The PDK used here is IHP SG13G2 with a modified .lib file: the timing, capacitance and power values were changed, while the .lef, .gds and wire RC files are unchanged. All results below are for the modified .lib, and differ from what the original PDK gives.

$ cat src/rtl/implication_chk_pkg.sv
// Shared types and helpers for the implication window checker: lane state,
// age counter width, popcount and saturating accumulate.
package implication_chk_pkg;

   localparam int unsigned AGE_W = 8;

   typedef enum logic [0:0] {
      ST_IDLE = 1'b0,
      ST_WAIT = 1'b1
   } lane_state_e;

   function automatic logic [5:0] popcnt32(input logic [31:0] v);
      logic [5:0] n;
      n = '0;
      for (int i = 0; i < 32; i++) begin
         n = n + {5'd0, v[i]};
      end
      return n;
   endfunction

   // Sum is formed one bit wider so the overflow past max is always visible.
   function automatic logic [31:0] sat_add(input logic [31:0] acc,
                                           input logic [31:0] inc,
                                           input logic [31:0] max);
      logic [32:0] s;
      s = {1'b0, acc} + {1'b0, inc};
      if (s > {1'b0, max}) begin
         return max;
      end
      return s[31:0];
   endfunction

endpackage

$ cat src/rtl/implication_chk_lane.sv
// One implication lane: IDLE/WAIT FSM with an age counter; emits a
// combinational pass/fail strobe for the edge on which the verdict is decided.
module implication_chk_lane
   import implication_chk_pkg::*;
#(
   parameter int unsigned MIN_DLY = 1,
   parameter int unsigned MAX_DLY = 2
) (
   input  logic clk,
   input  logic rst,
   input  logic en,
   input  logic ant,
   input  logic cons,
   output logic pass,
   output logic fail
);

   localparam logic [AGE_W-1:0] MIN_A = AGE_W'(MIN_DLY);
   localparam logic [AGE_W-1:0] MAX_A = AGE_W'(MAX_DLY);
   localparam logic             MIN_Z = (MIN_DLY == 0);
   localparam logic             MAX_Z = (MAX_DLY == 0);

   lane_state_e      state_q, state_d;
   logic [AGE_W-1:0] age_q, age_d;

   always_comb begin
      state_d = state_q;
      age_d   = age_q;
      pass    = 1'b0;
      fail    = 1'b0;
      case (state_q)
         ST_IDLE: begin
            if (en && ant) begin
               if (MIN_Z && cons) begin
                  pass = 1'b1;
               end else if (MAX_Z) begin
                  fail = 1'b1;
               end else begin
                  state_d = ST_WAIT;
                  age_d   = AGE_W'(1);
               end
            end
         end
         ST_WAIT: begin
            if (!en) begin
               state_d = ST_IDLE;
               age_d   = '0;
            end else begin
               if (cons && (MIN_Z || age_q >= MIN_A)) begin
                  pass = 1'b1;
               end else if (age_q == MAX_A) begin
                  fail = 1'b1;
               end else begin
                  age_d = age_q + AGE_W'(1);
               end
               // A new antecedent on the verdict edge restarts the lane; when it
               // would itself pass immediately it is folded into this cycle's
               // single pass so the lane never emits two verdicts at once.
               if (pass || fail) begin
                  state_d = ST_IDLE;
                  age_d   = '0;
                  if (ant && !(MIN_Z && cons)) begin
                     state_d = ST_WAIT;
                     age_d   = AGE_W'(1);
                  end
               end
            end
         end
         default: begin
            state_d = ST_IDLE;
            age_d   = '0;
         end
      endcase
   end

   always_ff @(posedge clk) begin
      if (rst) begin
         state_q <= ST_IDLE;
         age_q   <= '0;
      end else begin
         state_q <= state_d;
         age_q   <= age_d;
      end
   end

endmodule

$ cat config.mk
export PLATFORM = ihp-sg13g2
export DESIGN_NAME = implication_chk_lane
export DESIGN_NICKNAME = d
export VERILOG_FILES = /design/src/rtl/implication_chk_pkg.sv /design/src/rtl/implication_chk_lane.sv
export SDC_FILE = /design/constraint.sdc
export NUM_CORES = 1
export LEC_CHECK = 0
export BUFFER_PORTS_ARGS = -buffer_cell sg13g2_buf_1
export CORE_AREA = 18 18 81 84
export DETAILED_ROUTE_END_ITERATION = 7
export DIE_AREA = 0 0 99 102
export LIB_FILES = /design/modified/sg13g2_stdcell_typ_1p20V_25C.lib
export PLACE_DENSITY_LB_ADDON = 0.2
export SYNTH_ARGS = -nofsm -noshare
export SYNTH_HDL_FRONTEND = slang
export SYNTH_SLANG_ARGS = --single-unit
$ cat constraint.sdc
create_clock -name clk -period 1 [get_ports clk]
set_clock_uncertainty 0.05 [all_clocks]
set_input_delay 0.2 -clock clk [delete_from_list [all_inputs] [get_ports clk]]
set_output_delay 0.2 -clock clk [all_outputs]
set_load 0.01 [all_outputs]
$ cat ihp-sg13g2_excerpts/config.mk
# Excerpt of ihp-sg13g2/config.mk
# A value set with ?= is a default, which the design's own settings replace.
export DONT_USE_CELLS += \
sg13g2_lgcp_1 \
sg13g2_sighold \
sg13g2_slgcp_1 \
sg13g2_dfrbp_2
export IO_PLACER_V ?= Metal2
export IO_PLACER_H ?= Metal3
export CORE_MARGIN ?= 17.5
export PLACE_DENSITY ?= 0.65
export MIN_ROUTING_LAYER    ?= Metal2
export MAX_ROUTING_LAYER    ?= Metal5
$ cat ihp-sg13g2_excerpts/tech.lef
# Excerpt of ihp-sg13g2/lef/sg13g2_tech.lef
LAYER Metal1
  TYPE ROUTING ;
  DIRECTION HORIZONTAL ;
  PITCH 0.42 ;
  WIDTH 0.16 ;
END Metal1
LAYER Metal2
  TYPE ROUTING ;
  DIRECTION VERTICAL ;
  PITCH 0.48 ;
  WIDTH 0.20 ;
END Metal2
LAYER Metal3
  TYPE ROUTING ;
  DIRECTION HORIZONTAL ;
  PITCH 0.42 ;
  WIDTH 0.20 ;
END Metal3
LAYER Metal4
  TYPE ROUTING ;
  DIRECTION VERTICAL ;
  PITCH 0.48 ;
  WIDTH 0.20 ;
END Metal4
LAYER Metal5
  TYPE ROUTING ;
  DIRECTION HORIZONTAL ;
  PITCH 0.42 ;
  WIDTH 0.20 ;
END Metal5
# Excerpt of ihp-sg13g2/lef/sg13g2_stdcell.lef
SITE CoreSite
  CLASS CORE ;
  SIZE 0.48 BY 3.78 ;
END CoreSite
$ cat ihp-sg13g2_excerpts/setRC.tcl
# Excerpt of ihp-sg13g2/setRC.tcl
# Resistance in kohm and capacitance in pF, per um of wire. Final timing uses extracted values instead.
set_layer_rc -layer Metal2 -resistance 2.53519E-03 -capacitance 1.69121E-04
set_layer_rc -layer Metal3 -resistance 1.54329E-03 -capacitance 1.82832E-04
set_layer_rc -layer Metal4 -resistance 6.31424E-04 -capacitance 1.66454E-04
set_layer_rc -layer Metal5 -resistance 6.84051E-04 -capacitance 8.57431E-05
set_wire_rc -signal -resistance 2.07259E-03 -capacitance 1.73072E-04
set_wire_rc -clock -resistance 2.48603E-03 -capacitance 1.44812E-04
$ cat ihp-sg13g2_excerpts/modified/cells.lib
/* modified .lib (not the original values) */
/* An excerpt, not the whole library; the values are the modified ones that the flow read. It holds,
   for a selection of cell families, the type with the most instances after synthesis (run 1). It
   also covers part of the worst setup path after synthesis (run 1). Delay tables are given for some
   arcs of that path, cut to the rows and columns near its slews and loads. Where several tables fit
   an arc's edges, the slowest sets its delay; tables that set no delay on this path are left out.
   The other tables are samples, cut to their first index points. Other cells, attributes and tables
   are omitted. */
/* /design/modified/sg13g2_stdcell_typ_1p20V_25C.lib (modified) */
library (sg13g2_stdcell_typ_1p20V_25C) {
  delay_model : table_lookup;
  capacitive_load_unit (1,pf);
  leakage_power_unit : "1pW";
  time_unit : "1ns";
  voltage_unit : "1V";
  nom_voltage : 1.2;
  power_lut_template (POWER_7x7ds1) {
    variable_1 : input_transition_time;
    variable_2 : total_output_net_capacitance;
  }
  lu_table_template (TIMING_DELAY_7x7ds1) {
    variable_1 : input_net_transition;
    variable_2 : total_output_net_capacitance;
  }
  power_lut_template (passive_POWER_7x1ds1) {
    variable_1 : input_transition_time;
  }
  cell (sg13g2_a21oi_1) {
    area : 9.072;
    cell_leakage_power : 184.308;
    pin (Y) {
      direction : "output";
      function : "!((A1*A2)+B1)";
      max_capacitance : 0.3;
      timing () {
        related_pin : "A2";
        timing_sense : negative_unate;
        timing_type : combinational;
        cell_rise (TIMING_DELAY_7x7ds1) {
          index_1 ("0.0186, 0.0966, 0.174");
          index_2 ("0.001, 0.0234, 0.039");
          values ( \
            "0.0565939, 0.192045, 0.285102", \
            "0.0856182, 0.226226, 0.319429", \
            "0.10314, 0.2549, 0.349" \
          );
        }
      }
    }
    pin (A1) {
      direction : "input";
      capacitance : 0.00440032;
    }
    pin (A2) {
      direction : "input";
      capacitance : 0.00445226;
    }
    pin (B1) {
      direction : "input";
      capacitance : 0.0042023;
    }
  }
  cell (sg13g2_and4_1) {
    area : 14.5152;
    cell_leakage_power : 174.695;
    pin (X) {
      direction : "output";
      function : "(A*B*C*D)";
      max_capacitance : 0.3;
      timing () {
        related_pin : "C";
        timing_sense : positive_unate;
        timing_type : combinational;
        cell_rise (TIMING_DELAY_7x7ds1) {
          index_1 ("0.0186, 0.0966, 0.174");
          index_2 ("0.001, 0.0234");
          values ( \
            "0.128893, 0.207947", \
            "0.155786, 0.235115", \
            "0.176283, 0.256702" \
          );
        }
      }
    }
    pin (A) {
      direction : "input";
      capacitance : 0.00274893;
    }
    pin (B) {
      direction : "input";
      capacitance : 0.00289512;
    }
    pin (C) {
      direction : "input";
      capacitance : 0.00288978;
    }
    pin (D) {
      direction : "input";
      capacitance : 0.00289901;
    }
  }
  cell (sg13g2_buf_1) {
    area : 7.2576;
    cell_leakage_power : 154.444;
    pin (X) {
      direction : "output";
      function : "A";
      max_capacitance : 0.3;
      timing () {
        related_pin : "A";
        timing_sense : positive_unate;
        timing_type : combinational;
        cell_rise (TIMING_DELAY_7x7ds1) {
          index_1 ("0.0186, 0.0966");
          index_2 ("0.001, 0.0234");
          values ( \
            "0.0417488, 0.0968646", \
            "0.0696984, 0.125352" \
          );
        }
      }
    }
    pin (A) {
      direction : "input";
      capacitance : 0.00235393;
    }
  }
  cell (sg13g2_dfrbpq_1) {
    area : 48.9888;
    cell_leakage_power : 832.141;
    pin (Q) {
      direction : "output";
      function : "IQ";
      max_capacitance : 0.3;
      timing () {
        related_pin : "CLK";
        timing_sense : non_unate;
        timing_type : rising_edge;
        cell_fall (TIMING_DELAY_7x7ds1) {
          index_1 ("0.0186, 0.0966");
          index_2 ("0.0234, 0.039, 0.0648");
          values ( \
            "0.175659, 0.204734, 0.252722", \
            "0.207357, 0.236547, 0.284509" \
          );
        }
      }
    }
    pin (CLK) {
      direction : "input";
      capacitance : 0.00368367;
      internal_power () {
        rise_power (passive_POWER_7x1ds1) {
          index_1 ("0.0186, 0.0966, 0.174");
          values ( \
            "0.00972118, 0.00938124, 0.00940447" \
          );
        }
      }
    }
    pin (D) {
      direction : "input";
      capacitance : 0.00188809;
    }
    pin (RESET_B) {
      direction : "input";
      capacitance : 0.00676526;
    }
    ff (IQ,IQN) {
      clear : "RESET_B'";
      clocked_on : "CLK";
      next_state : "D";
    }
  }
  cell (sg13g2_inv_1) {
    area : 5.4432;
    cell_leakage_power : 102.065;
    pin (Y) {
      direction : "output";
      function : "!(A)";
      max_capacitance : 0.3;
      timing () {
        related_pin : "A";
        timing_sense : negative_unate;
        timing_type : combinational;
        cell_rise (TIMING_DELAY_7x7ds1) {
          index_1 ("0.0186, 0.0966");
          index_2 ("0.001, 0.0234");
          values ( \
            "0.0176856, 0.0730113", \
            "0.0342567, 0.109546" \
          );
        }
      }
    }
    pin (A) {
      direction : "input";
      capacitance : 0.0040431;
    }
  }
  cell (sg13g2_mux2_1) {
    area : 18.144;
    cell_leakage_power : 236.485;
    pin (X) {
      direction : "output";
      function : "(!S*A0)+(S*A1)";
      max_capacitance : 0.3;
      timing () {
        related_pin : "A0";
        timing_sense : positive_unate;
        timing_type : combinational;
        cell_rise (TIMING_DELAY_7x7ds1) {
          index_1 ("0.0186, 0.0966, 0.174");
          index_2 ("0.001, 0.0234");
          values ( \
            "0.0676534, 0.128128", \
            "0.0980647, 0.158824", \
            "0.118759, 0.180283" \
          );
        }
      }
    }
    pin (A0) {
      direction : "input";
      capacitance : 0.00319763;
    }
    pin (A1) {
      direction : "input";
      capacitance : 0.0033173;
    }
    pin (S) {
      direction : "input";
      capacitance : 0.00580786;
    }
  }
  cell (sg13g2_nand2_1) {
    area : 7.2576;
    cell_leakage_power : 137.305;
    pin (Y) {
      direction : "output";
      function : "!(A*B)";
      max_capacitance : 0.3;
      timing () {
        related_pin : "A";
        timing_sense : negative_unate;
        timing_type : combinational;
        cell_rise (TIMING_DELAY_7x7ds1) {
          index_1 ("0.0186, 0.0966");
          index_2 ("0.001, 0.0234, 0.039");
          values ( \
            "0.0165841, 0.063408, 0.0949701", \
            "0.0319051, 0.0945445, 0.127232" \
          );
        }
      }
      internal_power () {
        related_pin : "B";
        rise_power (POWER_7x7ds1) {
          index_1 ("0.0186, 0.0966, 0.174");
          index_2 ("0.001, 0.0234");
          values ( \
            "0.00164961, 0.00177438", \
            "0.0015206, 0.00165926", \
            "0.00161898, 0.00160711" \
          );
        }
      }
    }
    pin (A) {
      direction : "input";
      capacitance : 0.00392486;
    }
    pin (B) {
      direction : "input";
      capacitance : 0.00405024;
    }
  }
  cell (sg13g2_nor3_1) {
    area : 9.072;
    cell_leakage_power : 86.5265;
    pin (Y) {
      direction : "output";
      function : "!(A+B+C)";
      max_capacitance : 0.3;
      timing () {
        related_pin : "A";
        timing_sense : negative_unate;
        timing_type : combinational;
        cell_rise (TIMING_DELAY_7x7ds1) {
          index_1 ("0.0186, 0.0966, 0.174");
          index_2 ("0.001, 0.0234, 0.039");
          values ( \
            "0.0545043, 0.195677, 0.292621", \
            "0.0726614, 0.215119, 0.312366", \
            "0.0836884, 0.230525, 0.327924" \
          );
        }
      }
      internal_power () {
        related_pin : "C";
        rise_power (POWER_7x7ds1) {
          index_1 ("0.0186, 0.0966");
          index_2 ("0.001, 0.0234, 0.039");
          values ( \
            "0.00223671, 0.00248275, 0.0024779", \
            "0.00213506, 0.00232121, 0.00233256" \
          );
        }
      }
    }
    pin (A) {
      direction : "input";
      capacitance : 0.0030712;
    }
    pin (B) {
      direction : "input";
      capacitance : 0.00308271;
    }
    pin (C) {
      direction : "input";
      capacitance : 0.00295674;
    }
  }
  cell (sg13g2_o21ai_1) {
    area : 9.072;
    cell_leakage_power : 140.57;
    pin (Y) {
      direction : "output";
      function : "!((A1+A2)*B1)";
      max_capacitance : 0.3;
      timing () {
        related_pin : "A1";
        timing_sense : negative_unate;
        timing_type : combinational;
        cell_rise (TIMING_DELAY_7x7ds1) {
          index_1 ("0.0186, 0.0966, 0.174");
          index_2 ("0.001, 0.0234");
          values ( \
            "0.0447838, 0.14983", \
            "0.0638834, 0.171541", \
            "0.0763023, 0.190123" \
          );
        }
      }
      timing () {
        related_pin : "B1";
        timing_sense : negative_unate;
        timing_type : combinational;
        when : "(!A1 * A2)";
        cell_fall (TIMING_DELAY_7x7ds1) {
          index_1 ("0.0186, 0.0966, 0.174");
          index_2 ("0.001, 0.0234");
          values ( \
            "0.0204568, 0.0840321", \
            "0.0343835, 0.110486", \
            "0.0417789, 0.133101" \
          );
        }
      }
    }
    pin (A1) {
      direction : "input";
      capacitance : 0.00354013;
    }
    pin (A2) {
      direction : "input";
      capacitance : 0.00350763;
    }
    pin (B1) {
      direction : "input";
      capacitance : 0.00337011;
    }
  }
  cell (sg13g2_or4_1) {
    area : 14.5152;
    cell_leakage_power : 203.539;
    pin (X) {
      direction : "output";
      function : "(A+B+C+D)";
      max_capacitance : 0.3;
      timing () {
        related_pin : "B";
        timing_sense : positive_unate;
        timing_type : combinational;
        cell_fall (TIMING_DELAY_7x7ds1) {
          index_1 ("0.0186, 0.0966");
          index_2 ("0.001, 0.0234");
          values ( \
            "0.125114, 0.185098", \
            "0.143417, 0.203509" \
          );
        }
      }
    }
    pin (A) {
      direction : "input";
      capacitance : 0.00266549;
    }
    pin (B) {
      direction : "input";
      capacitance : 0.00257206;
    }
    pin (C) {
      direction : "input";
      capacitance : 0.00253832;
    }
    pin (D) {
      direction : "input";
      capacitance : 0.00245376;
    }
  }
  cell (sg13g2_tiehi) {
    area : 7.2576;
    cell_leakage_power : 94.6477;
    pin (L_HI) {
      direction : "output";
      function : "1";
    }
  }
  cell (sg13g2_xnor2_1) {
    area : 14.5152;
    cell_leakage_power : 257.092;
    pin (Y) {
      direction : "output";
      function : "!(A^B)";
      max_capacitance : 0.3;
      timing () {
        related_pin : "A";
        timing_sense : non_unate;
        timing_type : combinational;
        cell_rise (TIMING_DELAY_7x7ds1) {
          index_1 ("0.0186, 0.0966, 0.174");
          index_2 ("0.001, 0.0234");
          values ( \
            "0.0397092, 0.136083", \
            "0.0598146, 0.159566", \
            "0.0723045, 0.179848" \
          );
        }
      }
    }
    pin (A) {
      direction : "input";
      capacitance : 0.00556557;
    }
    pin (B) {
      direction : "input";
      capacitance : 0.00503743;
    }
  }
}
# results with the modified .lib
After elaboration in Yosys (flattened, before gate mapping). Cells that the tools add are included. W data, S select, Z words.

Flip-flop bits (word level): 9. Input bits: 5. Output and inout bits: 2.

$add $sub $neg: 1. Magnitude comparators: 1. Equality and inequality tests: 4. Mux-type cells: 23. Bitwise gates (word level): 1. Reduce and logical (&&, ||, !) cells: 4.

Operator list (count): $mux W8 (5); $mux W1 (16); $pmux W8 S2 (1); $add A8 B1 Y8 const B (1); $eq A8 B2 Y1 const B (1); $ge A8 B1 Y1 const B (1); $ne A4 B3 Y1 const B (2); $reduce_and A3 Y1 (1); $logic_and A1 B1 Y1 (2); $ne A2 B2 Y1 const B (1); $pmux W1 S2 (1); $logic_or A1 B1 Y1 (1); $not A1 Y1 (1).

Depth between registers and ports, before layout. Gate-level depths: netlist (run 1).

Depth after elaboration: 9. Gate-level depth with buffers: 5. Gate-level depth less buffers: 5.

Worst setup path after synthesis (run 1). No wires, ideal clock.

Kind: register to register. Start: reg age_q[2]. End: reg age_q[2]. Library setup time: 0.107 ns. Data arrival time: 0.687 ns. Required time: 0.843 ns. Setup slack: 0.155 ns. Stages on the path, launching flop included: 6. Path buffers: 0. Path through: dfrbpq_1 or4_1 o21ai_1 and4_1 o21ai_1 a21oi_1.

Longest elaborated chain between the ends: 9. Elaborated cells between the ends (all ways): 20. Those cells by class: 1 x add/sub; 1 x order compare; 3 x eq/ne; 12 x mux; 3 x reduce/logical.

Ends and longest elaborated chain: start, declared (RTL line implication_chk_lane.sv:24) `logic [AGE_W-1:0] age_q, age_d;`; start signal, assigned (RTL line implication_chk_lane.sv:82) `age_q <= age_d;`; $ge A8 B1 Y1 or $eq A8 B2 Y1 (tied branches) (RTL line implication_chk_lane.sv:49, implication_chk_lane.sv:51); $logic_and A1 B1 Y1 or $mux W1 (tied branches) (RTL line implication_chk_lane.sv:49, implication_chk_lane.sv:51); $mux W1 (RTL line implication_chk_lane.sv:49) `if (cons && (MIN_Z || age_q >= MIN_A)) begin`; $mux W1 (RTL line implication_chk_lane.sv:45) `if (!en) begin`; $mux W1 (RTL line implication_chk_lane.sv:31) `case (state_q)`; $logic_or A1 B1 Y1 (RTL line implication_chk_lane.sv:59) `if (pass || fail) begin`; $mux W8 (RTL line implication_chk_lane.sv:59); $mux W8 (RTL line implication_chk_lane.sv:45); $pmux W8 S2 (RTL line implication_chk_lane.sv:31).

Several ways; a longest one is shown, not always the timed one. The select of a mux whose other input is x is not followed. A chain may end at the register's enable or synchronous reset.

Final worst setup path (run 1).
Start: reg age_q[7]. End: out pass.

Longest elaborated chain between the ends: 7.

Ends and longest elaborated chain: $ge A8 B1 Y1 (RTL line implication_chk_lane.sv:49); $logic_and A1 B1 Y1 (RTL line implication_chk_lane.sv:49); $mux W1 (RTL line implication_chk_lane.sv:49); $mux W1 (RTL line implication_chk_lane.sv:45); $mux W1 (RTL line implication_chk_lane.sv:31); $mux W1 (RTL line implication_chk_lane.sv:45); $mux W1 (RTL line implication_chk_lane.sv:31); end, declared (RTL line implication_chk_lane.sv:14) `output logic pass,`.

Every way passes these cells. The select of a mux whose other input is x is not followed.

Cells and area after synthesis (run 1), for the excerpt's cell types.
Cells by type: nor3_1 (count 10, total area 90.7 µm²); dfrbpq_1 (count 9, total area 440.9 µm²); nand2_1 (count 8, total area 58.1 µm²); a21oi_1 (count 5, total area 45.4 µm²); o21ai_1 (count 4, total area 36.3 µm²); inv_1 (count 4, total area 21.8 µm²); or4_1 (count 2, total area 29.0 µm²); xnor2_1 (count 2, total area 29.0 µm²); mux2_1 (count 1, total area 18.1 µm²); and4_1 (count 1, total area 14.5 µm²); buf_1 (count 1, total area 7.3 µm²); tiehi (count 1, total area 7.3 µm²); types not in the excerpt (14) (count 19, total area 226.8 µm²); all cells (count 67, total area 1025.1 µm²).

Worst setup path after synthesis (run 1), arc by arc. No wires, ideal clock.

Kind: register to register. Clock arrival at the launching flip-flop: 0.0000 ns.

Arc by arc: dfrbpq_1 (timing arc CLK -> Q, edge in and out rise -> fall, slew at the input 0.0000 ns, fanout 7, load capacitance 0.0262 pF, cell delay 0.1732 ns); or4_1 (timing arc B -> X, edge in and out fall -> fall, slew at the input 0.0730 ns, fanout 2, load capacitance 0.0065 pF, cell delay 0.1527 ns); o21ai_1 (timing arc A1 -> Y, edge in and out fall -> rise, slew at the input 0.0368 ns, fanout 2, load capacitance 0.0072 pF, cell delay 0.0785 ns); and4_1 (timing arc C -> X, edge in and out rise -> rise, slew at the input 0.0725 ns, fanout 2, load capacitance 0.0093 pF, cell delay 0.1770 ns); o21ai_1 (timing arc B1 -> Y, edge in and out rise -> fall, slew at the input 0.0603 ns, fanout 1, load capacitance 0.0044 pF, cell delay 0.0385 ns); a21oi_1 (timing arc A2 -> Y, edge in and out fall -> rise, slew at the input 0.0337 ns, fanout 1, load capacitance 0.0019 pF, cell delay 0.0675 ns).

Data arrival time: 0.6875 ns. Required time: 0.8426 ns. Setup slack: 0.1551 ns.

# results with the modified .lib
==> results of run 1 <==
==> timing repair <==
action	4_1_cts	5_1_grt
setup buffers	0	2
gates cloned	0	0
setup endpoints to repair	1	1
pin swaps	0	2
resized for setup	1	6
==> power groups by stage <==
stage               sequential [mW]  combinational, mW  clock (mW)
global route                  0.440             0.0539       0.175
detailed placement            0.446             0.0471           0
CTS                           0.438             0.0474       0.162
finish                        0.440             0.0476       0.154
global placement              0.446             0.0467           0
floorplan                     0.443             0.0301           0
==> metrics by stage <==
stage	utilization (%)	area (um^2)
global route	30.9	1240
floorplan	-	1080
detailed placement	29.0	1160
CTS	30.1	1210
finish	30.9	1240
global placement	29.0	1160
==> layout make-up <==
| cell class | count | area (um^2) | area share, % |
|---|---|---|---|
| Inverter | 4 | 21.8 | 1.76 |
| Timing Repair Buffer | 14 | 103 | 8.35 |
| Tie cell | 9 | 65.3 | 5.27 |
| Clock buffer | 4 | 41.7 | 3.37 |
| Sequential cell | 9 | 448 | 36.2 |
| Multi-Input combinational cell | 52 | 559 | 45.1 |
==> routing by layer <==
metal | up-vias | wire length (um) | track usage [%]
Metal3 | 2 | 866 | 4.46
Metal5 | - | 0 | 0
Metal1 | 292 | - | -
Metal4 | 0 | 0 | 0
Metal2 | 251 | 1060 | 7.33
==> cells in the mapped netlist, drive strengths merged <==
cell type | instances | area share (%)
inv | 4 | 2.1
a221oi | 1 | 1.4
or3 | 1 | 1.4
tiehi | 1 | 0.71
a21oi | 6 | 5.8
dfrbpq | 9 | 43
and4 | 1 | 1.4
xor2 | 2 | 2.8
nor3 | 11 | 10
nand2 | 8 | 5.7
and2 | 1 | 0.88
mux2 | 1 | 1.8
or4 | 2 | 2.8
o21ai | 4 | 3.5
xnor2 | 2 | 2.8
nand4 | 3 | 3.2
buf | 1 | 0.71
nand2b | 1 | 0.88
nor2b | 1 | 0.88
nor4 | 1 | 2.1
nor2 | 3 | 2.5
nand3b | 1 | 1.2
nand3 | 2 | 1.8
==> how the worst min path moves through the flow <==
stage / from / to
after global placement: age_q[7] / age_q[7]
after detailed placement: age_q[7] / age_q[7]
after global routing: rst / age_q[6]
final: rst / age_q[4]
after CTS: rst / age_q[4]
after floorplan: age_q[7] / age_q[7]
==> state kept, by name, summed over array words and instances, names as in the netlist <==
register,count
age_q,8
state_q,1
==> cells by family (layout without fill, tap and decap cells) <==
logic type,Yosys count,count (layout)
buffers and inverters,5,22
other,1,9
xor gates and xnor gates,4,4
DFF,9,9
and+or+nand+nor,36,36
AOI/OAI and AO/OA,11,11
muxes,1,1
==> impl_metrics.toml, run 1 <==
[setup_path]
cp_max_fo = 4
crit_family = "simple AND/OR/NAND/NOR gates"
r2r_setup_slack_ns = 0.07
critPathMaxStageDelay_ns = 0.19
critPathKind = "flip-flop to output port"
cp-start-kind = "flip-flop"
rr_startpoint = "age_q[4]"
cp.arrival_ns = 0.68
r2r_cells = 6
startpoint = "age_q[7]"
critPathBufInv = 1
path_cells = "or4_1 > nor3_1 > nor3_1 > buf_1"
r2r-end = "age_q[0]"
required_ns = 0.75
path_depth = 4
setup.worst_path.end = "pass"
crit_path_frequent_cell = "nor3_1"
crit_path_end_kind = "output port"
crit_slowest_cell = "dfrbpq_1"

[finish]
fill_cells = 292
drive_gt1_share_pct = 17.4
layout_common_cells = "buf_1 (13), nor3_1 (9), tiehi (9)"
syn_to_final_growth_pct = 20.9
fin_nets = 98
stdcell_count = 92
mostFrequentLayoutCell = "buf_1"
n_antenna_cell = 0

[yosys]
synthMuxAreaShare_pct = 1.77
synth_compound_area_share_pct = 10.8
synth_cell_types = 26
ys_warn_count = 1
synth_comb_area_leader = "simple AND/OR/NAND/NOR gates"
synth.cell_area_mm2 = 0.00103
seq_area_frac_synth_pct = 43.0
synthSimpleGateAreaFrac_pct = 35.2
synth-xor-area-share_pct = 5.66
syn_inst = 67
synth-seq-cells = 9
syn_area_per_cell_um2 = 15.3

[floorplan]
die_area_mm2 = 0.0101
num_tap_cells = 0
core_mm2 = 0.00401
initial_core_util_pct = 25.6
ioPinCount = 7
die_w_um = 99
fp-row-count = 17
die_h_um = 102

[power_and_ir_drop]
internal_power_mw = 0.505
comb_power_share_pct = 7.4
pwr-share-clk_pct = 24.0
seqPwrFrac_pct = 68.5
power.density_mw_per_mm2 = 518
power_mw = 0.642
sw_frac_of_total_pct = 21.3
ir_worst_vdd_mv = 3.15
p_leak_nw = 279
net-switching-power_mw = 0.137

[routing]
vias_per_cell = 5.92
drt-pass1-iter-count = 4
drc = 0
first_iter_violations = 40
final_antenna_net_count = 0
wl_per_cell_um = 20.9
routed_wl_um = 1930
vias = 545

[timing]
tns_ns = 0
fin_ws_ns = 0.0651
rsz0062_at_grt = "false"
tightest_slew_ns = 0.137
finalCritPeriodShare_pct = 93.5
holdWs_ns = 0.214
setup_violations = 0
hold_viol = 0
achievable-frequency_mhz = 1070
drv_fanout = 0
relSlewSlack_pct = 94.5
period_minus_slack_ns = 0.935
finalMaxSlewViolations = 0

[cts]
clk_latency_ns = 0.14
cts.sinks = 9
cts_root_buf = "buf_2"
clk_pin_slew_ns = 0.06
cts_hold_buf = 0
cts_buffers = 3
cts_tree = "done"
clockBufferDepth = 2
h-tree-depth = 1

[worst_hold_path]
worst_hold_path_type = "primary input to flip-flop"
whs_path_depth = 2

[grt]
grt_pass1_wl_um = 3160
antenna_found_initial = 0
grt_usage_pct = 2.88
grt_pass1_vias = 539
grt_max_degree = 9
grt-ovfl-total = 0

[outcome]
status = "completed"

[placement]
dp_cells = 86
place.port_buffers = 6
gp_congestion = 0.453
dp_slack_ns = 0.0621
post-dp-hpwl_um = 1550

[run]
maxCapViolations = 0
Power figures use the tool's default switching activity.
==> run 2, diff against run 1 <==
--- a/config.mk
+++ b/config.mk
@@ -5,7 +5,7 @@
 export SDC_FILE = /design/constraint.sdc
 export NUM_CORES = 1
 export LEC_CHECK = 0
-export BUFFER_PORTS_ARGS = -buffer_cell sg13g2_buf_1
+export BUFFER_PORTS_ARGS = -buffer_cell sg13g2_buf_2
 export CORE_AREA = 18 18 81 84
 export DETAILED_ROUTE_END_ITERATION = 7
 export DIE_AREA = 0 0 99 102
# results with the modified .lib
==> run 2 against run 1 <==
  * Final area decreased by 2.5%
  * Die area unchanged
  * Register-to-register slack better by 0.02 ns
  * Total power is essentially flat
  * Critical path depth is the same
  * Worst setup slack worse by 0.0030 ns
  * Largest power group unchanged
  * Sequential power about the same
  * Cell count decreased by 4.3%
  * Worst hold slack worse by 0.054 ns
  * First-iteration DRC count up 10%
  * Wire length is 7.9% lower
  * Flip-flop and latch count is the same
==> impl_metrics.toml, run 2 (same netlist as run 1, synthesis figures left out) <==
[outcome]
status = "completed"

[floorplan]
core_mm2 = 0.00401
ioPinCount = 7
fp-row-count = 17
die_area_mm2 = 0.0101
die_w_um = 99
initial_core_util_pct = 25.6
die_h_um = 102
num_tap_cells = 0

[power_and_ir_drop]
power_mw = 0.642
power.density_mw_per_mm2 = 531
p_leak_nw = 282
ir_worst_vdd_mv = 2.72

[cts]
cts.sinks = 9
post-cts-setup-buffers = 0
cts_root_buf = "buf_2"
h-tree-depth = 1
cts_buffers = 3
clk_latency_ns = 0.14
clk_pin_slew_ns = 0.06
clockBufferDepth = 2
cts_tree = "done"

[timing]
tightest_slew_ns = 0.126
rsz0062_at_grt = "false"
hold_viol = 0
relSlewSlack_pct = 95.0
finalCritPeriodShare_pct = 93.8
finalMaxSlewViolations = 0
drv_fanout = 0
achievable-frequency_mhz = 1070
fin_ws_ns = 0.0621
period_minus_slack_ns = 0.938
tns_ns = 0
setup_violations = 0

[routing]
wl_metal3_um = 870
first_iter_violations = 44
drt-pass1-iter-count = 3
final_antenna_net_count = 0
drc = 0
dr_wl_metal4_um = 0
routed_wl_um = 1770
vias_per_cell = 5.68
wl_per_cell_um = 20.2
vias = 500
wl_metal2_um = 904

[placement]
post-dp-hpwl_um = 1430
dp_slack_ns = 0.0926
place.port_buffers = 6
dp_cells = 84
gp_congestion = 0.451

[finish]
syn_to_final_growth_pct = 17.9
largest_register = "age_q"
drive_gt1_share_pct = 20.5
mostFrequentLayoutCell = "nor3_1"
largest_reg_flops = 8
stdcell_count = 88
largestRegisters = "age_q x8, state_q x1"
layout_common_cells = "nor3_1 (10), tiehi (9), buf_2 (9)"
n_antenna_cell = 0
fin_nets = 94

[worst_hold_path]
hold_start = "rst"
worst_hold_path_type = "primary input to flip-flop"
holdPathEnd = "age_q[4]"
whs_path_depth = 2

[setup_path]
critPathKind = "flip-flop to output port"
cp_max_fo = 6
r2r_cells = 5
rr_startpoint = "age_q[4]"
cp-start-kind = "flip-flop"
r2r-end = "age_q[3]"
r2r_setup_slack_ns = 0.09
required_ns = 0.75
crit_path_end_kind = "output port"
cp.arrival_ns = 0.69

[grt]
grt_max_degree = 9
grt_pass1_vias = 522
grt_pass1_wl_um = 2880
grt-ovfl-total = 0
grt_usage_pct = 2.67
antenna_found_initial = 0

[run]
maxCapViolations = 0
## run 2: cell count changes in the layout (fill, tap and decap cells not counted)
cell / previous run / this run
buf_2: 4 / 9
dfrbpq_1: 5 / 7
buf_1: 13 / 4
nor3_1: 9 / 10
nor3_2: 2 / 1
dfrbpq_2: 4 / 2
## run 2: power breakdown
part	total, mW	internal, mW	switching (mW)
Sequential	0.439	0.433	0.00634
Clock	0.156	0.0604	0.0955
Combinational	0.0468	0.0127	0.0340
## run 2: final cells by class
type | count | area (um^2)
tie cells | 9 | 65.3
repair buffers | 10 | 83.5
fillers | 291 | 2800
multi-input cells | 52 | 552
inverters | 4 | 21.8
clock buffers | 4 | 41.7
flip-flops and latches | 9 | 445
## run 2: what timing repair did
action	in CTS	in global routing
endpoints found under the hold margin	0	0
endpoints found under the setup margin	0	2
hold buffers	0	0
gates resized for setup	0	3
## run 2: metrics by stage
step	cell area (um^2)	hold slack (ns)	util, %
after CTS	1200	0.167	30.0
after detailed placement	1160	0.226	28.9
final	1210	0.160	30.1
after global routing	1210	0.165	30.1
after global placement	1160	0.227	28.9
after floorplan	1080	0.200	-
## run 2: worst max-delay path by stage
stage / cells after the start / from / endpoint
finish: 4 / age_q[4] / fail
global route: 4 / age_q[4] / fail
detailed placement: 5 / age_q[7] / age_q[3]
floorplan: 5 / age_q[2] / age_q[2]
CTS: 4 / age_q[7] / fail
global placement: 5 / age_q[7] / age_q[3]
## run 2: per-layer routing
metal / global-route usage, % / part of all wire (%) / vias to the layer above
Metal5: 0 / 0 / -
Metal1: - / - / 283
Metal2: 6.02 / 51 / 217
Metal3: 4.76 / 49 / 0
Metal4: 0 / 0 / 0
## run 2: critical path, stage by stage (launching register included)
cell	delay [ns]
dfrbpq_1	0.21
nor4_2	0.12
nand2_2	0.07
nor3_1	0.08
buf_2	0.08
==> run 3, diff against run 2 <==
==> constraint.sdc (replaced) <==
create_clock -name clk -period 1 [get_ports clk]
set_clock_uncertainty 0.05 [all_clocks]
set_input_delay 0.15 -clock clk [delete_from_list [all_inputs] [get_ports clk]]
set_output_delay 0.15 -clock clk [all_outputs]
set_load 0.01 [all_outputs]
# results with the modified .lib
==> run 3 against run 2 <==
  * Critical endpoint unchanged
  * Non-clock buffer count fell by 1
  * Flip-flop and latch count unchanged
  * Critical path depth stayed put
  * Clock power about the same
  * Worst hold slack got worse by 0.047 ns
==> impl_metrics.toml, run 3 (same netlist as run 1, synthesis figures left out) <==
[outcome]
status = "completed"

[finish]
mostFrequentLayoutCell = "nor3_1"
stdcell_count = 87
fin_nets = 93
largestRegisters = "age_q x8, state_q x1"
multi_input_area_um2 = 548
final-seq-area_um2 = 446
largest_reg_flops = 8
n_antenna_cell = 0
largest_register = "age_q"
syn_to_final_growth_pct = 17.0
layout_common_cells = "nor3_1 (10), tiehi (9), buf_2 (9)"
fill_cells = 288
drive_gt1_share_pct = 20.7

[placement]
dp_slack_ns = 0.0711
gp_congestion = 0.451
post-dp-hpwl_um = 1380
dp_cells = 83
place.port_buffers = 6

[power_and_ir_drop]
power_mw = 0.644
net-switching-power_mw = 0.138
internal_power_mw = 0.506
seqPwrFrac_pct = 68.2
pwr-share-clk_pct = 24.4
power.density_mw_per_mm2 = 537
p_leak_nw = 284
sw_frac_of_total_pct = 21.4
ir_worst_vdd_mv = 4.58
comb_power_share_pct = 7.4

[cts]
clk_pin_slew_ns = 0.06
clockBufferDepth = 2
cts_tree = "done"
h-tree-depth = 1
clk_latency_ns = 0.14
cts.sinks = 9
cts_hold_buf = 0
cts_root_buf = "buf_2"
cts_buffers = 3

[grt]
grt_max_degree = 9
grt_usage_pct = 2.85
grt_pass1_wl_um = 3050
gr-usage-metal4_pct = 0
grt_util_metal2_pct = 6.49
antenna_found_initial = 0
busiest_layer = "Metal2"
gr-usage-metal3_pct = 5.02
grt_pass1_vias = 540
grt-ovfl-total = 0

[setup_path]
crit_family = "simple AND/OR/NAND/NOR gates"
crit_slowest_cell = "dfrbpq_2"
rr_startpoint = "age_q[2]"
critPathKind = "flip-flop to output port"
cp.arrival_ns = 0.71
cp_max_fo = 7
critPathMaxStageDelay_ns = 0.19
critPathBufInv = 1
path_cells = "nor4_2 > nand2_1 > nor3_1 > buf_2"
crit_path_end_kind = "output port"
required_ns = 0.80
startpoint = "age_q[2]"
cp-start-kind = "flip-flop"

[timing]
period_minus_slack_ns = 0.910
finalMaxSlewViolations = 0
tns_ns = 0
achievable-frequency_mhz = 1100
setup_violations = 0
fin_ws_ns = 0.0902
tightest_slew_ns = 0.131
drv_fanout = 0
holdWs_ns = 0.113
relSlewSlack_pct = 94.8
hold_viol = 0
rsz0062_at_grt = "false"
finalCritPeriodShare_pct = 91.0

[floorplan]
ioPinCount = 7
die_h_um = 102
die_area_mm2 = 0.0101
die_w_um = 99
num_tap_cells = 0
initial_core_util_pct = 25.6
fp-row-count = 17
core_mm2 = 0.00401

[routing]
vias_per_cell = 5.77
drc = 0
vias = 502
routed_wl_um = 1770
first_iter_violations = 29
drt-pass1-iter-count = 3
final_antenna_net_count = 0
wl_per_cell_um = 20.4

[worst_hold_path]
hold_start = "rst"
worst_hold_path_type = "primary input to flip-flop"

[run]
maxCapViolations = 0
run 3: per-layer routing:
metal / part of all wire [%] / wire length [um]
Metal5: 0 / 0
Metal4: 0 / 0
Metal2: 50 / 894
Metal3: 49 / 876
run 3: power groups by stage:
| stage | clock network, mW | logic, mW | registers (mW) |
|---|---|---|---|
| 2_1_floorplan | 0 | 0.0301 | 0.443 |
| 6_report | 0.157 | 0.0479 | 0.439 |
| 4_1_cts | 0.164 | 0.0476 | 0.438 |
| 3_3_place_gp | 0 | 0.0484 | 0.445 |
| 5_1_grt | 0.183 | 0.0548 | 0.439 |
| 3_5_place_dp | 0 | 0.0468 | 0.445 |
run 3: what timing repair did:
action                                  CTS  global route
setup buffers                             0             0
endpoints found under the setup margin    0             6
resized for setup                         0             3
run 3: worst reg2reg max path: cells and delay by family (launching register included):
kind	cells	stage delay, ns
AND/OR/NAND/NOR	2	0.22
flip-flops	1	0.19
AO/OA/AOI/OAI	2	0.18
multiplexers	1	0.15
run 3: path summary, 6_finish.rpt:
check / end / slack (ns) / depth (start not counted)
worst max register to register: age_q[0] / 0.10 / 5
worst min-delay path: age_q[6] / 0.11 / 2
worst max-delay path: fail / 0.09 / 4
worst min register to register: age_q[7] / 0.23 / 2
run 3: final cells by class:
class                           count  share of cell area, %
Sequential cell                     9                   37.2
Multi-Input combinational cell     52                   45.7
Clock buffer                        4                   3.48
Timing Repair Buffer                9                   6.35
Inverter                            4                   1.82
Tie cell                            9                   5.45
run 3: metrics by stage:
| stage | util (%) | area [um^2] |
|---|---|---|
| after detailed placement | 28.7 | 1150 |
| final | 29.9 | 1200 |
| after CTS | 29.8 | 1190 |
| after global routing | 29.9 | 1200 |
| after floorplan | - | 1080 |
| after global placement | 28.7 | 1150 |
